<file path="src/rtl/lcd1602_drive.sv">
// lcd1602_drive: write-only HD44780 bus driver for the DE2 16x2 character panel.
// Powers up, runs the four-command init once, then rewrites both lines forever
// from a per-frame snapshot of the incoming character image.
module lcd1602_drive #(
  parameter int P_PWR   = 750000,
  parameter int P_SETUP = 4,
  parameter int P_EN    = 16,
  parameter int P_WAIT  = 2000,
  parameter int P_CLR   = 100000
) (
  input  logic         CLOCK_50,
  input  logic         rst_n,
  input  logic [199:0] data_in,
  input  logic         bl_in,
  output logic [7:0]   LCD_DATA,
  output logic         LCD_RS,
  output logic         LCD_RW,
  output logic         LCD_EN,
  output logic         LCD_ON,
  output logic         LCD_BLON,
  output logic         frame_done
);

  // One shared phase counter, wide enough for the longest timing parameter.
  localparam int MAX_A = (P_PWR > P_CLR) ? P_PWR : P_CLR;
  localparam int MAX_B = (P_WAIT > P_EN) ? P_WAIT : P_EN;
  localparam int MAX_C = (MAX_B > P_SETUP) ? MAX_B : P_SETUP;
  localparam int MAXP  = (MAX_A > MAX_C) ? MAX_A : MAX_C;
  localparam int CW    = $clog2(MAXP + 1);

  typedef enum logic [1:0] {T_PWR, T_INIT, T_FRAME} top_t;
  typedef enum logic [1:0] {W_SETUP, W_EN, W_HOLD} wr_t;

  top_t          top, top_n;
  wr_t           wst, wst_n;
  logic [CW-1:0] cnt, cnt_n;
  logic [CW-1:0] hold_last;
  logic [5:0]    idx, idx_n;
  logic [199:0]  snap;
  logic          load;
  logic          snap_cap;
  logic [8:0]    word_n;

  // {RS, byte} for write number i of the given top-level phase.
  function automatic logic [8:0] write_word(input top_t t, input logic [5:0] i,
                                            input logic [199:0] s);
    logic [4:0] k;
    logic [7:0] base;
    logic [8:0] w;
    k = 5'd0;
    w = {1'b1, 8'h20};
    if (t == T_INIT) begin
      case (i)
        6'd0:    w = {1'b0, 8'h38};
        6'd1:    w = {1'b0, 8'h0C};
        6'd2:    w = {1'b0, 8'h06};
        default: w = {1'b0, 8'h01};
      endcase
    end else if (i == 6'd0) begin
      w = {1'b0, 8'h80};
    end else if (i <= 6'd16) begin
      k = 5'(i - 6'd1);
      w = {1'b1, 8'h00};
    end else if (i == 6'd17) begin
      w = {1'b0, 8'hC0};
    end else if (i <= 6'd26) begin
      k = 5'(i - 6'd2);
      w = {1'b1, 8'h00};
    end
    base = {k, 3'b000};
    if (w[8] && ((t == T_FRAME) && (i != 6'd0) && (i != 6'd17) && (i <= 6'd26)))
      w = {1'b1, s[base +: 8]};
    return w;
  endfunction

  // The clear command needs the long settle time; everything else the normal one.
  assign hold_last  = ((top == T_INIT) && (idx == 6'd3)) ? CW'(P_CLR - 1) : CW'(P_WAIT - 1);
  assign snap_cap   = (top == T_FRAME) && (idx == 6'd0) && (wst == W_SETUP) && (cnt == '0);
  assign LCD_RW     = 1'b0;
  assign LCD_EN     = (top != T_PWR) && (wst == W_EN);
  assign frame_done = (top == T_FRAME) && (wst == W_HOLD) && (idx == 6'd33) &&
                      (cnt == CW'(P_WAIT - 1));

  // Next-state logic for the top-level sequence and the per-write phase FSM.
  always_comb begin
    top_n = top;
    wst_n = wst;
    cnt_n = cnt + CW'(1);
    idx_n = idx;
    load  = 1'b0;
    case (top)
      T_PWR: begin
        if (cnt == CW'(P_PWR)) begin
          top_n = T_INIT;
          wst_n = W_SETUP;
          cnt_n = '0;
          idx_n = '0;
          load  = 1'b1;
        end
      end
      default: begin
        case (wst)
          W_SETUP: begin
            if (cnt == CW'(P_SETUP - 1)) begin
              wst_n = W_EN;
              cnt_n = '0;
            end
          end
          W_EN: begin
            if (cnt == CW'(P_EN - 1)) begin
              wst_n = W_HOLD;
              cnt_n = '0;
            end
          end
          default: begin
            if (cnt == hold_last) begin
              wst_n = W_SETUP;
              cnt_n = '0;
              load  = 1'b1;
              if (top == T_INIT) begin
                if (idx == 6'd3) begin
                  top_n = T_FRAME;
                  idx_n = '0;
                end else begin
                  idx_n = idx + 6'd1;
                end
              end else begin
                idx_n = (idx == 6'd33) ? 6'd0 : idx + 6'd1;
              end
            end
          end
        endcase
      end
    endcase
  end

  // Bus byte for the upcoming write, read from the snapshot already in place.
  assign word_n = write_word(top_n, idx_n, snap);

  // State, counters, snapshot and registered bus outputs.
  always_ff @(posedge CLOCK_50) begin
    if (!rst_n) begin
      top      <= T_PWR;
      wst      <= W_SETUP;
      cnt      <= '0;
      idx      <= '0;
      snap     <= {25{8'h20}};
      LCD_DATA <= 8'h00;
      LCD_RS   <= 1'b0;
      LCD_ON   <= 1'b0;
      LCD_BLON <= 1'b0;
    end else begin
      top      <= top_n;
      wst      <= wst_n;
      cnt      <= cnt_n;
      idx      <= idx_n;
      LCD_ON   <= 1'b1;
      LCD_BLON <= bl_in;
      if (snap_cap)
        snap <= data_in;
      if (load)
        {LCD_RS, LCD_DATA} <= word_n;
    end
  end

endmodule

</file>
<file path="config.mk">
export PLATFORM = ihp-sg13g2
export DESIGN_NAME = lcd1602_drive
export DESIGN_NICKNAME = d
export VERILOG_FILES = /design/src/rtl/lcd1602_drive.sv
export SDC_FILE = /design/constraint.sdc
export NUM_CORES = 1
export LEC_CHECK = 0
export ABC_AREA = 1
export BUFFER_PORTS_ARGS = -buffer_cell sg13g2_buf_2
export CAP_MARGIN = 5
export CORE_MARGIN = 35
export CORE_UTILIZATION = 30
export CTS_CLUSTER_DIAMETER = 200
export DETAILED_ROUTE_END_ITERATION = 12
export SLEW_MARGIN = 20
export SYNTH_ARGS = -nofsm -noshare
export SYNTH_HDL_FRONTEND = slang
export SYNTH_SLANG_ARGS = --single-unit
</file>
<file path="constraint.sdc">
create_clock -name CLOCK_50 -period 2.6 [get_ports CLOCK_50]
set_input_delay 0.13 -clock CLOCK_50 [delete_from_list [all_inputs] [get_ports CLOCK_50]]
set_output_delay 0.13 -clock CLOCK_50 [all_outputs]
set_load 0.005 [all_outputs]
</file>
<file path="ihp-sg13g2_excerpts/config.mk">
# Excerpt of ihp-sg13g2/config.mk
# The design's config.mk overrides what is set with ?=.
export DONT_USE_CELLS += \
sg13g2_lgcp_1 \
sg13g2_sighold \
sg13g2_slgcp_1 \
sg13g2_dfrbp_2
export IO_PLACER_V ?= Metal2
export IO_PLACER_H ?= Metal3
export MIN_ROUTING_LAYER    ?= Metal2
export MAX_ROUTING_LAYER    ?= Metal5
</file>
<file path="ihp-sg13g2_excerpts/tech.lef">
# Excerpt of ihp-sg13g2/lef/sg13g2_tech.lef
LAYER Metal2
  TYPE ROUTING ;
  DIRECTION VERTICAL ;
  PITCH 0.48 ;
  WIDTH 0.20 ;
END Metal2
LAYER Metal3
  TYPE ROUTING ;
  DIRECTION HORIZONTAL ;
  PITCH 0.42 ;
  WIDTH 0.20 ;
END Metal3
LAYER Metal4
  TYPE ROUTING ;
  DIRECTION VERTICAL ;
  PITCH 0.48 ;
  WIDTH 0.20 ;
END Metal4
LAYER Metal5
  TYPE ROUTING ;
  DIRECTION HORIZONTAL ;
  PITCH 0.42 ;
  WIDTH 0.20 ;
END Metal5
# Excerpt of ihp-sg13g2/lef/sg13g2_stdcell.lef
SITE CoreSite
  CLASS CORE ;
  SIZE 0.48 BY 3.78 ;
END CoreSite
</file>
<file path="ihp-sg13g2_excerpts/setRC.tcl">
# Excerpt of ihp-sg13g2/setRC.tcl
# kohm/um and pF/um, for estimates until the routed wires are extracted.
set_layer_rc -layer Metal2 -resistance 2.53519E-03 -capacitance 1.69121E-04
set_layer_rc -layer Metal3 -resistance 1.54329E-03 -capacitance 1.82832E-04
set_layer_rc -layer Metal4 -resistance 6.31424E-04 -capacitance 1.66454E-04
set_layer_rc -layer Metal5 -resistance 6.84051E-04 -capacitance 8.57431E-05
set_wire_rc -signal -resistance 2.07259E-03 -capacitance 1.73072E-04
set_wire_rc -clock -resistance 2.48603E-03 -capacitance 1.44812E-04
</file>
<file path="ihp-sg13g2_excerpts/cells.lib">
/* Excerpt of the cell library that the flow read, with its values unchanged. It holds, for a
   selection of cell families, the type with the most total area after synthesis (run 1). Some cells
   of the worst setup path after layout (run 1) are included. Some of that path's arcs have their
   delay table, with only the index points near the path's slews and loads. The other tables are
   samples, cut to their first index points. Other cells, attributes and tables are omitted. */
/* ihp-sg13g2/lib/sg13g2_stdcell_typ_1p20V_25C.lib */
library (sg13g2_stdcell_typ_1p20V_25C) {
  delay_model : table_lookup;
  capacitive_load_unit (1,pf);
  leakage_power_unit : "1pW";
  time_unit : "1ns";
  voltage_unit : "1V";
  nom_temperature : 25;
  nom_voltage : 1.2;
  operating_conditions (sg13g2_stdcell_typ_1p20V_25C) {
    process : 1;
    temperature : 25;
    voltage : 1.2;
  }
  power_lut_template (POWER_7x7ds1) {
    variable_1 : input_transition_time;
    variable_2 : total_output_net_capacitance;
  }
  lu_table_template (TIMING_DELAY_7x7ds1) {
    variable_1 : input_net_transition;
    variable_2 : total_output_net_capacitance;
  }
  power_lut_template (passive_POWER_7x1ds1) {
    variable_1 : input_transition_time;
  }
  cell (sg13g2_a21oi_1) {
    area : 9.072;
    cell_leakage_power : 114.477;
    pin (Y) {
      direction : "output";
      function : "!((A1*A2)+B1)";
      internal_power () {
        related_pin : "B1";
        rise_power (POWER_7x7ds1) {
          index_1 ("0.0186, 0.0966, 0.174");
          index_2 ("0.001, 0.0234, 0.039");
          values ( \
            "0.00220478, 0.00264468, 0.0026041", \
            "0.00214634, 0.00240001, 0.00244723", \
            "0.00229774, 0.00232475, 0.00238325" \
          );
        }
      }
    }
    pin (A1) {
      direction : "input";
      capacitance : 0.00301392;
      rise_capacitance : 0.00298592;
      fall_capacitance : 0.00304192;
    }
    pin (A2) {
      direction : "input";
      capacitance : 0.00304949;
      rise_capacitance : 0.00309582;
      fall_capacitance : 0.00300316;
    }
    pin (B1) {
      direction : "input";
      capacitance : 0.00287829;
      rise_capacitance : 0.0029488;
      fall_capacitance : 0.00280779;
    }
  }
  cell (sg13g2_buf_16) {
    area : 45.36;
    pin (X) {
      direction : "output";
      function : "A";
      timing () {
        related_pin : "A";
        timing_sense : positive_unate;
        timing_type : combinational;
        cell_fall (TIMING_DELAY_7x7ds1) {
          index_1 ("0.0186, 0.0966");
          index_2 ("0.001, 0.3744, 0.624");
          values ( \
            "0.0631229, 0.12956, 0.165312", \
            "0.100157, 0.167888, 0.203552" \
          );
        }
      }
    }
    pin (A) {
      direction : "input";
      capacitance : 0.0170499;
      rise_capacitance : 0.0173358;
      fall_capacitance : 0.016764;
    }
  }
  cell (sg13g2_dfrbpq_1) {
    area : 48.9888;
    cell_leakage_power : 510.516;
    pin (Q) {
      direction : "output";
      function : "IQ";
      timing () {
        related_pin : "CLK";
        timing_sense : non_unate;
        timing_type : rising_edge;
        cell_fall (TIMING_DELAY_7x7ds1) {
          index_1 ("0.0186, 0.0966");
          index_2 ("0.001, 0.0234");
          values ( \
            "0.154285, 0.209118", \
            "0.191894, 0.246853" \
          );
        }
      }
    }
    pin (CLK) {
      direction : "input";
      capacitance : 0.00276968;
      rise_capacitance : 0.00296935;
      fall_capacitance : 0.00253673;
      internal_power () {
        rise_power (passive_POWER_7x1ds1) {
          index_1 ("0.0186, 0.0966, 0.174");
          values ( \
            "0.0110468, 0.0106605, 0.0106869" \
          );
        }
      }
    }
    pin (D) {
      direction : "input";
      capacitance : 0.00141962;
      rise_capacitance : 0.00140953;
      fall_capacitance : 0.00142972;
    }
    pin (RESET_B) {
      direction : "input";
      capacitance : 0.00508666;
      rise_capacitance : 0.00509659;
      fall_capacitance : 0.00507838;
    }
    ff (IQ,IQN) {
      clear : "RESET_B'";
      clocked_on : "CLK";
      next_state : "D";
    }
  }
  cell (sg13g2_inv_2) {
    area : 7.2576;
    pin (Y) {
      direction : "output";
      function : "!(A)";
      timing () {
        related_pin : "A";
        timing_sense : negative_unate;
        timing_type : combinational;
        cell_rise (TIMING_DELAY_7x7ds1) {
          index_1 ("0.0186, 0.0966, 0.174");
          index_2 ("0.001, 0.0468, 0.078");
          values ( \
            "0.0178818, 0.0843021, 0.127549", \
            "0.0336635, 0.126716, 0.171697", \
            "0.0413265, 0.160105, 0.210484" \
          );
        }
      }
    }
    pin (A) {
      direction : "input";
      capacitance : 0.00567488;
      rise_capacitance : 0.0057764;
      fall_capacitance : 0.00557335;
    }
  }
  cell (sg13g2_nand3_1) {
    area : 9.072;
    pin (Y) {
      direction : "output";
      function : "!(A*B*C)";
      timing () {
        related_pin : "B";
        timing_sense : negative_unate;
        timing_type : combinational;
        cell_fall (TIMING_DELAY_7x7ds1) {
          index_1 ("0.0186, 0.0966");
          index_2 ("0.001, 0.0234, 0.039");
          values ( \
            "0.0533148, 0.188643, 0.281644", \
            "0.0793009, 0.223065, 0.316535" \
          );
        }
      }
    }
    pin (A) {
      direction : "input";
      capacitance : 0.00287977;
      rise_capacitance : 0.00291574;
      fall_capacitance : 0.0028438;
    }
    pin (B) {
      direction : "input";
      capacitance : 0.00300949;
      rise_capacitance : 0.00311491;
      fall_capacitance : 0.00290407;
    }
    pin (C) {
      direction : "input";
      capacitance : 0.00297917;
      rise_capacitance : 0.00310025;
      fall_capacitance : 0.00285809;
    }
  }
  cell (sg13g2_o21ai_1) {
    area : 9.072;
    cell_leakage_power : 126.64;
    pin (Y) {
      direction : "output";
      function : "!((A1+A2)*B1)";
    }
    pin (A1) {
      direction : "input";
      capacitance : 0.00337155;
      rise_capacitance : 0.00346418;
      fall_capacitance : 0.00327892;
    }
    pin (A2) {
      direction : "input";
      capacitance : 0.0033406;
      rise_capacitance : 0.00352754;
      fall_capacitance : 0.00315366;
    }
    pin (B1) {
      direction : "input";
      capacitance : 0.00320963;
      rise_capacitance : 0.00329962;
      fall_capacitance : 0.00311964;
    }
  }
}
</file>
# Word-level counts from Yosys, hierarchy flattened
# Cells that the tools add are included.
[word_totals]
ff_bits = 241
latchBits = 0
mem_bits_rw = 0
rom_bits = 0
in_bits = 203
out_inout_bits = 14
wordCells = 101
mem_count = 0
[op_classes]
addsub = 4
mul = 0
div = 0
order_cmp = 2
eq_ne = 20
shifts = 1
n_mux = 43
n_bitwise = 0
n_reduce_logical = 22
[op_table]
columns = ["operator", "n"]
rows = [
  ["$shiftx A200 B9 Y8", 1],
  ["$mux W20", 5],
  ["$mux W6", 8],
  ["$mux W9", 5],
  ["$pmux W20 S2", 1],
  ["$mux W5", 5],
  ["$mux W2", 11],
  ["$add A20 B1 Y20 const B", 1],
  ["$eq A20 B11 Y1 const B", 1],
  ["$eq A20 B17 Y1", 1],
  ["$eq A20 B2 Y1 const B", 1],
  ["$eq A20 B20 Y1 const B", 1],
  ["$eq A20 B4 Y1 const B", 1],
  ["$logic_not A20 Y1", 1],
  ["$pmux W6 S3", 1],
  ["$mux W17", 1],
  ["$eq A6 B2 Y1 const B", 2],
  ["$le A6 B5 Y1 const B", 2],
  ["$logic_and A1 B1 Y1", 12],
  ["$logic_not A6 Y1", 2],
  ["$add A6 B1 Y6 const B", 1],
  ["$eq A2 B1 Y1 const B", 3],
  ["$eq A2 B2 Y1 const B", 3],
  ["$eq A6 B1 Y1 const B", 1],
  ["other kinds (15)", 21],
]

# Depth between registers and ports, before layout
# Gate-level depths: netlist (run 1).
[depth]
ltp_word = 15
mapped_depth = 31
ltp_nobuf = 25

# Worst setup path before layout (run 1)
# No wires, ideal clock.
[synth_timing]
path_kind = "flip-flop to flip-flop"
startpoint = "reg idx[2]"
endpoint = "reg LCD_DATA[5]"
setup_ns = 0.124
arrival_time_ns = 2.208
required_ns = 2.476
setup_slack_ns = 0.268
path_stages_with_launch = 29
n_path_buf = 5
synth_period_minus_slack_ns = 2.332
path_cell_list = "dfrbpq_1 -> buf_8 -> nor2_2 -> nand2_2 -> inv_2 -> nand3_1 -> a21oi_2 -> nand3_1 -> buf_4 -> nand3_1 -> nand2_2 -> nor2_2 -> nand2_2 -> nor2_2 -> nor2_2 -> nor2_2 -> nand2_2 -> nand2_2 -> buf_8 -> nand2_2 -> buf_8 -> buf_8 -> nand2_1 -> nand3_1 -> nand2_1 -> nand3_1 -> a21oi_1 -> nand2_1 -> a21oi_1"
[synth_via]
elab_chain_cells = 15
word_cells_on_any_way = 50
cone_classes = "3 x add/sub; 2 x order compare; 9 x eq/ne; 1 x shift; 28 x mux; 7 x reduce/logical"
[synth_lines]
columns = ["item", "line_no", "rtl"]
rows = [
  ["from (decl)", "38", "logic [5:0] idx, idx_n;"],
  ["from (signal assigned)", "156", "idx <= idx_n;"],
  ["$eq A6 B2 Y1", "77, 121", ""],
  ["$logic_and A1 B1 Y1", "77", "assign hold_last = ((top == T_INIT) && (idx == 6'd3)) ? CW'(P_CLR - 1) : CW'(P_WAIT - 1);"],
  ["$mux W17", "77", ""],
  ["$eq A20 B17 Y1", "116", "if (cnt == hold_last) begin"],
  ["$mux W6", "116", ""],
  ["$mux W6", "102", "case (wst)"],
  ["$mux W6", "91", "case (top)"],
  ["$sub A5 B2 Y5 / $le A6 B5 Y1 (equally long branches)", "67, 66, 71", ""],
  ["$mux W5", "66", "end else if (i <= 6'd26) begin"],
  ["$mux W5", "64", "end else if (i == 6'd17) begin"],
  ["$mux W5", "61", "end else if (i <= 6'd16) begin"],
  ["$mux W5", "59", "end else if (i == 6'd0) begin"],
  ["$mux W5", "52", "if (t == T_INIT) begin"],
  ["$shiftx A200 B9 Y8", "72", "w = {1'b1, s[base +: 8]};"],
  ["$mux W9", "71", "if (w[8] && ((t == T_FRAME) && (i != 6'd0) && (i != 6'd17) && (i <= 6'd26)))"],
  ["to (signal assigned)", "162", "{LCD_RS, LCD_DATA} <= word_n;"],
  ["to (decl)", "15", "output logic [7:0] LCD_DATA,"],
]
# Parallel ways exist; a longest one is shown, timed or not.
# A chain may end at the register's enable or synchronous reset.

# Worst setup path in the final report (run 1)
[layout_timing]
startpoint = "reg cnt[6]"
endpoint = "reg LCD_DATA[2]"
[layout_via]
elab_chain_cells = 12
word_cells_on_any_way = 42
cone_classes = "2 x add/sub; 2 x order compare; 8 x eq/ne; 1 x shift; 23 x mux; 6 x reduce/logical"
[layout_lines]
columns = ["item", "line_no", "rtl"]
rows = [
  ["from (decl)", "36", "logic [CW-1:0] cnt, cnt_n;"],
  ["from (signal assigned)", "155", "cnt <= cnt_n;"],
  ["$eq A20 B17 Y1", "116", ""],
  ["$mux W6", "116", ""],
  ["$mux W6", "102", ""],
  ["$mux W6", "91", ""],
  ["$sub A5 B2 Y5 / $le A6 B5 Y1 (equally long branches)", "67, 66, 71", ""],
  ["$mux W5", "66", ""],
  ["$mux W5", "64", ""],
  ["$mux W5", "61", ""],
  ["$mux W5", "59", ""],
  ["$mux W5", "52", ""],
  ["$shiftx A200 B9 Y8", "72", ""],
  ["$mux W9", "71", ""],
]
# Parallel ways exist; a longest one is shown, timed or not.

# The excerpt's cells in the synthesized netlist (run 1)
[synth_cell_usage]
columns = ["cell_type", "n", "total_area_um2"]
rows = [
  ["dfrbpq_1", 241, 11806.3],
  ["a21oi_1", 292, 2649.0],
  ["o21ai_1", 214, 1941.4],
  ["nand3_1", 111, 1007.0],
  ["buf_16", 2, 90.7],
  ["inv_2", 6, 43.5],
  ["types not in the excerpt (23)", 911, 7228.6],
  ["all cells", 1777, 24766.6],
]

# Cell delays on the worst setup path of the routed design (run 1)
# Extracted parasitics: loads include the wires, and delays are computed at the effective capacitance, not at the whole load.
[layout_path_start]
path_kind = "flip-flop to flip-flop"
launch_clk_at_ns = 0.2614
[layout_path_arcs]
columns = ["cell_type", "pins", "edge_in_out", "input_wire_delay_ns", "input_slew_ns", "fanout", "load_pF", "cell_delay_ns", "out_arrival_ns"]
rows = [
  ["dfrbpq_1", "CLK to Q", "rise to fall", 0.0000, 0.0238, 3, 0.0154, 0.1921, 0.4535],
  ["inv_2", "A to Y", "fall to rise", 0.0002, 0.0554, 2, 0.0079, 0.0372, 0.4908],
  ["nand2_1", "B to Y", "rise to fall", 0.0001, 0.0293, 2, 0.0082, 0.0691, 0.5600],
  ["nor2_1", "B to Y", "fall to rise", 0.0001, 0.0582, 1, 0.0074, 0.0868, 0.6468],
  ["nand3_1", "A to Y", "rise to fall", 0.0001, 0.0824, 2, 0.0132, 0.1441, 0.7910],
  ["a21oi_2", "A2 to Y", "fall to rise", 0.0002, 0.1340, 3, 0.0149, 0.1304, 0.9216],
  ["nand3_1", "C to Y", "rise to fall", 0.0003, 0.0925, 4, 0.0184, 0.1909, 1.1128],
  ["buf_1", "A to X", "fall to fall", 0.0003, 0.1715, 1, 0.0038, 0.1121, 1.2252],
  ["nand3_1", "A to Y", "fall to rise", 0.0000, 0.0276, 1, 0.0097, 0.0540, 1.2792],
  ["nand2_2", "B to Y", "rise to fall", 0.0001, 0.0590, 5, 0.0300, 0.1130, 1.3924],
  ["inv_2", "A to Y", "fall to rise", 0.0002, 0.1004, 2, 0.0087, 0.0498, 1.4424],
  ["nand3_1", "A to Y", "rise to fall", 0.0001, 0.0386, 2, 0.0154, 0.1399, 1.5824],
  ["(+4 left out)", "n/a", "n/a", "n/a", "n/a", "n/a", "n/a", "n/a", "n/a"],
  ["buf_8", "A to X", "fall to fall", 0.0002, 0.0633, 2, 0.0280, 0.0937, 2.0498],
  ["buf_16", "A to X", "fall to fall", 0.0008, 0.0269, 8, 0.1184, 0.0866, 2.1372],
  ["buf_8", "A to X", "fall to fall", 0.0022, 0.0374, 8, 0.0408, 0.0856, 2.2249],
  ["buf_2", "A to X", "fall to fall", 0.0014, 0.0304, 3, 0.0132, 0.0829, 2.3092],
  ["nor2_1", "B to Y", "fall to rise", 0.0001, 0.0326, 1, 0.0051, 0.0640, 2.3733],
  ["nor2_1", "B to Y", "rise to fall", 0.0000, 0.0615, 1, 0.0041, 0.0428, 2.4161],
  ["a21oi_1", "A1 to Y", "fall to rise", 0.0000, 0.0342, 1, 0.0038, 0.0690, 2.4852],
  ["nand2_1", "A to Y", "rise to fall", 0.0000, 0.0669, 1, 0.0066, 0.0708, 2.5560],
  ["nand3_1", "B to Y", "fall to rise", 0.0001, 0.0556, 1, 0.0105, 0.0727, 2.6287],
  ["nand3_1", "B to Y", "rise to fall", 0.0002, 0.0740, 1, 0.0157, 0.1642, 2.7930],
  ["nand2_1", "A to Y", "fall to rise", 0.0003, 0.1542, 1, 0.0058, 0.0734, 2.8668],
  ["a21oi_1", "A1 to Y", "rise to fall", 0.0001, 0.0568, 1, 0.0019, 0.0580, 2.9249],
]
[layout_path_end]
arrival_time_ns = 2.9249
required_ns = 2.7402
setup_slack_ns = -0.1847

==> flow_summary.json, run 1 <==
{
  "cpLargestDelayFamily": "simple AND/OR/NAND/NOR gates",
  "routabilityCongestion": 0.561,
  "io_buffers": 215,
  "grtUsageTotal_pct": 7.16,
  "rsz0062_at_grt": "yes",
  "p_leak_nw": 3110,
  "drc_errors": 0,
  "yosysSeqAreaShare_pct": 47.7,
  "muxShareOfSynthArea_pct": 0,
  "grt_start_max_net_pins": 9,
  "synth_area_um2": 24800,
  "postRouteAntennaNets": 0,
  "die_h_um": 357,
  "synth_seq_cells": 241,
  "wl_per_cell_um": 27.4,
  "maxSlewHeadroom_pct": 82.8,
  "crit_fanout": 8,
  "die_w_um": 357,
  "ff_latch_area_um2": 11800,
  "vias_per_cell": 5.37,
  "clockBufferDepth": 3,
  "cts_sinks": 241,
  "cts_tree": "built",
  "core_area_um2": 81400,
  "fmax_mhz": 359,
  "p_total_mw": 8.89,
  "holdWs_ns": 0.0350,
  "max_stage_delay_ns": 0.19,
  "diodes": 0,
  "status": "finished with violations",
  "metal4_length_um": 1920,
  "hold_viol": 0,
  "rows": 75,
  "clk_latency_ns": 0.27,
  "tap_cells": 0,
  "routedLengthmetal2_um": 31400,
  "critPathKind": "reg -> reg",
  "finalMaxSlewViolations": 0,
  "vias": 14100,
  "max_cap_viol_count": 0,
  "ios": 217,
  "worst_slew_pin_slew_ns": 0.431,
  "drt_iter0_drc": 690,
  "fin_crit_ns": 2.78,
  "fillers": 5001,
  "fin_skew_ns": 0.00936,
  "powerDensity_nw_per_um2": 254,
  "final_nets": 2830,
  "clock-root-buffer": "buf_16",
  "period_share_pct": 107,
  "synth.distinct_cells": 29,
  "first_global_vias": 14800,
  "synthSimpleGateAreaFrac_pct": 21.9,
  "numCtsBuffers": 40,
  "drv_fanout": 0,
  "multi_input_area_um2": 10500,
  "drt_wl_total_um": 72000,
  "die-area_um2": 128000,
  "synth_cells": 1777,
  "synth-compound-area-share_pct": 18.8,
  "hpwl_um": 57800,
  "cp-end-kind": "flop",
  "setup_viol": 8,
  "grt_pass1_wl_um": 105000,
  "area_delta_synth_final_pct": 41.2,
  "dp.cells": 2399,
  "violations": "setup timing",
  "fin_cells": 2628,
  "clk_pin_slew_ns": 0.02,
  "drt_pre_antenna_iters": 5,
  "synth.avg_cell_area_um2": 13.9,
  "path_buf_inv": 7,
  "overflow": 0,
  "synth_xor_area_share_pct": 0.234,
  "fin_ws_ns": -0.185,
  "start_util_pct": 30.4,
  "synth_comb_area_leader": "simple AND/OR/NAND/NOR gates",
  "layout-drive-gt1-share_pct": 18.1,
  "hold_path_class": "in -> reg",
  "cp_slowest_cell": "dfrbpq_1",
  "cpMostUsedCell": "nand3_1",
  "cp_data_arrival_time_ns": 2.92,
  "dr_wl_metal3_um": 38700,
  "yosys_warnings": 1,
  "crit_path_start_kind": "flop",
  "antenna_found_initial": 2,
  "critPathRequiredTime_ns": 2.74,
  "peakVddDrop_uv": 8620,
  "cts_max_level": 3
}
## area by class of cell
class                   count  share of cell area [%]
repair buffers            698                    21.5
clock inverters             1                  0.0156
multi-input cells        1129                    29.9
tie cells                 242                    5.02
inverters                 275                    4.34
flip-flops and latches    241                    33.8
clock buffers              42                    5.45
## final timing paths
check	start	endpoint	slack, ns	depth (start not counted)
setup / recovery	cnt[6]	LCD_DATA[2]	-0.18	27
hold / removal	data_in[164]	snap[164]	0.03	3
setup reg to reg	cnt[6]	LCD_DATA[2]	-0.18	27
hold reg to reg	snap[61]	snap[61]	0.30	2
## tightest hold or removal path: cells and delay by family
family | cells | cell delay, ns
buffers and inverters | 2 | 0.09
AOI/OAI and AO/OA | 1 | 0.05
## stage by stage
stage / TNS, ns / utilization [%] / area (um^2) / worst slack, ns
2_1_floorplan: 0 / - / 26500 / 0.268
3_3_place_gp: -1.64 / 36.6 / 29800 / -0.270
6_report: -1.32 / 43.0 / 35000 / -0.185
3_5_place_dp: -3.47 / 36.6 / 29800 / -0.526
5_1_grt: -3.02 / 43.0 / 35000 / -0.405
4_1_cts: -0.211 / 41.9 / 34100 / -0.0380
## cell usage after synthesis
cell type / number / share of area [%]
a21oi_1: 292 / 11
inv_1: 269 / 5.9
dfrbpq_1: 241 / 48
o21ai_1: 214 / 7.8
nor2_1: 164 / 4.8
nand2_1: 126 / 3.7
nand3_1: 111 / 4.1
buf_1: 91 / 2.7
nand3b_1: 74 / 3.8
nand2b_1: 54 / 2.0
nor3_1: 29 / 1.1
buf_4: 16 / 0.94
buf_2: 13 / 0.48
nand2_2: 12 / 0.53
nor4_1: 12 / 0.53
nand4_1: 10 / 0.44
nor2_2: 10 / 0.44
buf_8: 8 / 0.76
inv_2: 6 / 0.18
nand2b_2: 5 / 0.29
nor2b_1: 4 / 0.15
xnor2_1: 4 / 0.23
a21oi_2: 3 / 0.18
a221oi_1: 2 / 0.12
and2_1: 2 / 0.073
buf_16: 2 / 0.37
nor3_2: 1 / 0.066
tiehi: 1 / 0.029
tielo: 1 / 0.029
## power breakdown
part	total, mW	switching [mW]	internal [mW]
registers	4.98	0.00202	4.97
clock network	3.55	1.19	2.35
logic	0.370	0.174	0.195
total	8.89	1.37	7.52
## cells in the final DEF, fill, tap and decap left out, drive strengths merged
cell         Yosys  routed
a21oi          295     295
nor2           174     174
nand3b          74      74
o21ai          214     214
nand2          138     138
nor2b            4       4
xnor2            4       4
nand2b          59      59
tielo            1       1
buf            130     625
nand4           10      10
a221oi           2       2
tiehi            1     241
dfrbpq         241     241
dlygate4sd3      0     115
nor3            30      30
and2             2       2
nor4            12      12
nand3          111     111
inv            275     276
## timing repair
item                                    in CTS  in global routing
endpoints found under the setup margin       8                 14
hold buffers                                98                 17
setup buffers                               48                 30
pin swaps                                   48                 73
resized for setup                           80                 79
endpoints found under the hold margin       98                 17
## kinds of logic after synthesis
logic type      Yosys count
xor+xnor                  4
simple gates            614
other cells               2
buf+inv                 405
flops                   241
compound gates          511
## state kept, by name, indices dropped and copies added (netlist names)
signal / cells
wst: 2
LCD_DATA: 8
LCD_BLON: 1
snap: 200
idx: 6
top: 2
LCD_ON: 1
LCD_RS: 1
cnt: 20
## routing by layer
metal   vias up  track usage [%]  share of wire (%)
Metal2     6329             14.6                 44
Metal4        4           0.0263                2.7
Metal5        -                0              0.039
Metal1     7449                -                  -
Metal3      328             14.0                 54
No activity file was read; power rests on OpenSTA's default activity.
==> run 2: changes to the inputs <==
--- a/config.mk
+++ b/config.mk
@@ -12,6 +12,7 @@
 export CORE_UTILIZATION = 30
 export CTS_CLUSTER_DIAMETER = 200
 export DETAILED_ROUTE_END_ITERATION = 12
+export PLACE_DENSITY_LB_ADDON = 0.05
 export SLEW_MARGIN = 20
 export SYNTH_ARGS = -nofsm -noshare
 export SYNTH_HDL_FRONTEND = slang
==> constraint.sdc (replaced) <==
create_clock -name CLOCK_50 -period 3.5 [get_ports CLOCK_50]
set_input_delay 0.175 -clock CLOCK_50 [delete_from_list [all_inputs] [get_ports CLOCK_50]]
set_output_delay 0.175 -clock CLOCK_50 [all_outputs]
set_load 0.005 [all_outputs]
==> flow_summary.json, run 2 (synthesis results as in run 1) <==
{
  "routabilityCongestion": 0.532,
  "maxSlewHeadroom_pct": 77.9,
  "dp.cells": 2292,
  "fin_cells": 2341,
  "crit_fanout": 8,
  "postRouteAntennaNets": 0,
  "cp-end-kind": "flop",
  "layout_common_cells": "292 x a21oi_1, 270 x inv_1, 241 x dfrbpq_1, 241 x tiehi, 229 x buf_2",
  "die-area_um2": 128000,
  "hpwl_um": 56700,
  "max_cap_viol_count": 0,
  "period_share_pct": 89.5,
  "use_metal2_pct": 14.2,
  "die_w_um": 357,
  "wl_per_cell_um": 29.2,
  "metal4_usage_pct": 0.0592,
  "postLayoutCellArea_um2": 30600,
  "clock-root-buffer": "buf_16",
  "core_area_um2": 81400,
  "drv_fanout": 0,
  "powerDensity_nw_per_um2": 214,
  "cp_data_arrival_time_ns": 3.27,
  "tns_ns": 0,
  "hold_path_class": "in -> reg",
  "seq_power_share_pct": 56.5,
  "fin_util_pct": 37.6,
  "routedLengthmetal2_um": 31700,
  "power.internal_mw": 5.52,
  "p_switching_mw": 1.02,
  "clockBufferDepth": 3,
  "largest-register": "snap",
  "drt_wl_total_um": 68300,
  "antenna_found_initial": 0,
  "cts_max_level": 3,
  "peakVddDrop_uv": 3410,
  "critPathRequiredTime_ns": 3.64,
  "clk_latency_ns": 0.27,
  "numCtsBuffers": 40,
  "area_delta_synth_final_pct": 23.5,
  "rrSetupSlack_ns": 0.37,
  "p_total_mw": 6.54,
  "grt_start_max_net_pins": 9,
  "drt_iter0_drc": 455,
  "fin_skew_ns": 0.0111,
  "fin_crit_ns": 3.13,
  "crit_path_start_kind": "flop",
  "drt_pre_antenna_iters": 4,
  "rows": 75,
  "power.share.combinational_pct": 2.9,
  "cts_sinks": 241,
  "metal3_usage_pct": 13.3,
  "io_buffers": 215,
  "final_common_cell": "a21oi_1",
  "clk_pin_slew_ns": 0.03,
  "largest_reg_flops": 200,
  "hold_viol": 0,
  "die_h_um": 357,
  "layout-drive-gt1-share_pct": 13.4,
  "status": "complete, no violations",
  "worst_slew_pin_slew_ns": 0.553,
  "grt_pass1_wl_um": 99300,
  "overflow": 0,
  "placed_area_um2": 28600,
  "critPathKind": "reg -> reg",
  "p_leak_nw": 3260,
  "first_global_vias": 13600,
  "cts_tree": "built",
  "vias": 12700,
  "diodes": 0,
  "top_regs": "snap (200), cnt (20), LCD_DATA (8)",
  "dr_wl_metal3_um": 35900,
  "start_util_pct": 30.4,
  "drc_errors": 0,
  "finalMaxSlewViolations": 0,
  "metal4_length_um": 674,
  "fmax_mhz": 319,
  "tap_cells": 0,
  "ios": 217,
  "setup_viol": 0,
  "final_nets": 2543,
  "grtUsageTotal_pct": 6.87,
  "vias_per_cell": 5.42,
  "clkPwrFrac_pct": 40.6,
  "grt-busiest-layer": "Metal2",
  "netSwitchingFraction_pct": 15.6
}
run 2: cell types whose count changed in the layout (fill, tap and decap cells not counted), sizes merged:
cell         change
dlygate4sd3    -114
buf            -173
run 2: final cells by class:
| type | count | area, um^2 |
|---|---|---|
| Sequential cell | 241 | 11800 |
| Clock buffer | 42 | 1910 |
| Multi-Input combinational cell | 1129 | 10200 |
| Timing Repair Buffer | 411 | 3450 |
| Clock inverter | 1 | 5.44 |
| Inverter | 275 | 1510 |
| Fill cell | 5465 | 50800 |
| Tie cell | 242 | 1760 |
run 2: path summary, 6_finish.rpt:
check | start | to | cells after the start
worst max-delay path | cnt[6] | LCD_DATA[3] | 26
worst max register to register | cnt[6] | LCD_DATA[3] | 26
worst min-delay path | data_in[167] | snap[167] | 3
worst min register to register | cnt[0] | cnt[0] | 1
run 2: repair_timing:
| item | in CTS | in global routing |
|---|---|---|
| endpoints found under the hold margin | 1 | 0 |
| resized for setup | 0 | 2 |
| hold buffers | 1 | 0 |
| setup buffers | 0 | 5 |
| endpoints found under the setup margin | 0 | 7 |
run 2: per-layer routing:
metal,share of wire [%],up-vias
Metal5,0.013,-
Metal1,-,6890
Metal4,0.99,4
Metal2,46,5678
Metal3,53,116
run 2: per-stage QoR:
step	hold WS (ns)	worst slack, ns
6_report	0.0703	0.367
5_1_grt	0.0176	-0.0209
4_1_cts	0.0130	0.250
3_5_place_dp	0.282	0.259
3_3_place_gp	0.272	0.300
2_1_floorplan	0.207	1.17
run 2: power by group through the flow:
stage | combinational [mW] | clock [mW] | sequential [mW]
after floorplan | 0.0738 | 0 | 3.72
after global routing | 0.215 | 2.80 | 3.69
after detailed placement | 0.187 | 0 | 3.72
final | 0.187 | 2.66 | 3.69
after CTS | 0.188 | 2.70 | 3.69
after global placement | 0.188 | 0 | 3.72
run 2: worst max-delay path: stages (launching register included):
cell,delay [ns]
dfrbpq_1,0.22
inv_2,0.07
nand2_1,0.09
nor2_1,0.09
nand3_1,0.14
nand2_1,0.06
nand2_1,0.09
nor3_1,0.17
nand3_1,0.11
nand2_1,0.05
nand2_1,0.05
a21oi_1,0.19
nand2_1,0.15
nor2_2,0.09
nand3_1,0.13
nand2_2,0.11
nand2_2,0.16
buf_8,0.13
buf_2,0.15
buf_1,0.14
nand2b_1,0.06
nand3_1,0.07
nand2_1,0.09
nand3_1,0.11
a21oi_1,0.10
nand2_1,0.09
a21oi_1,0.09
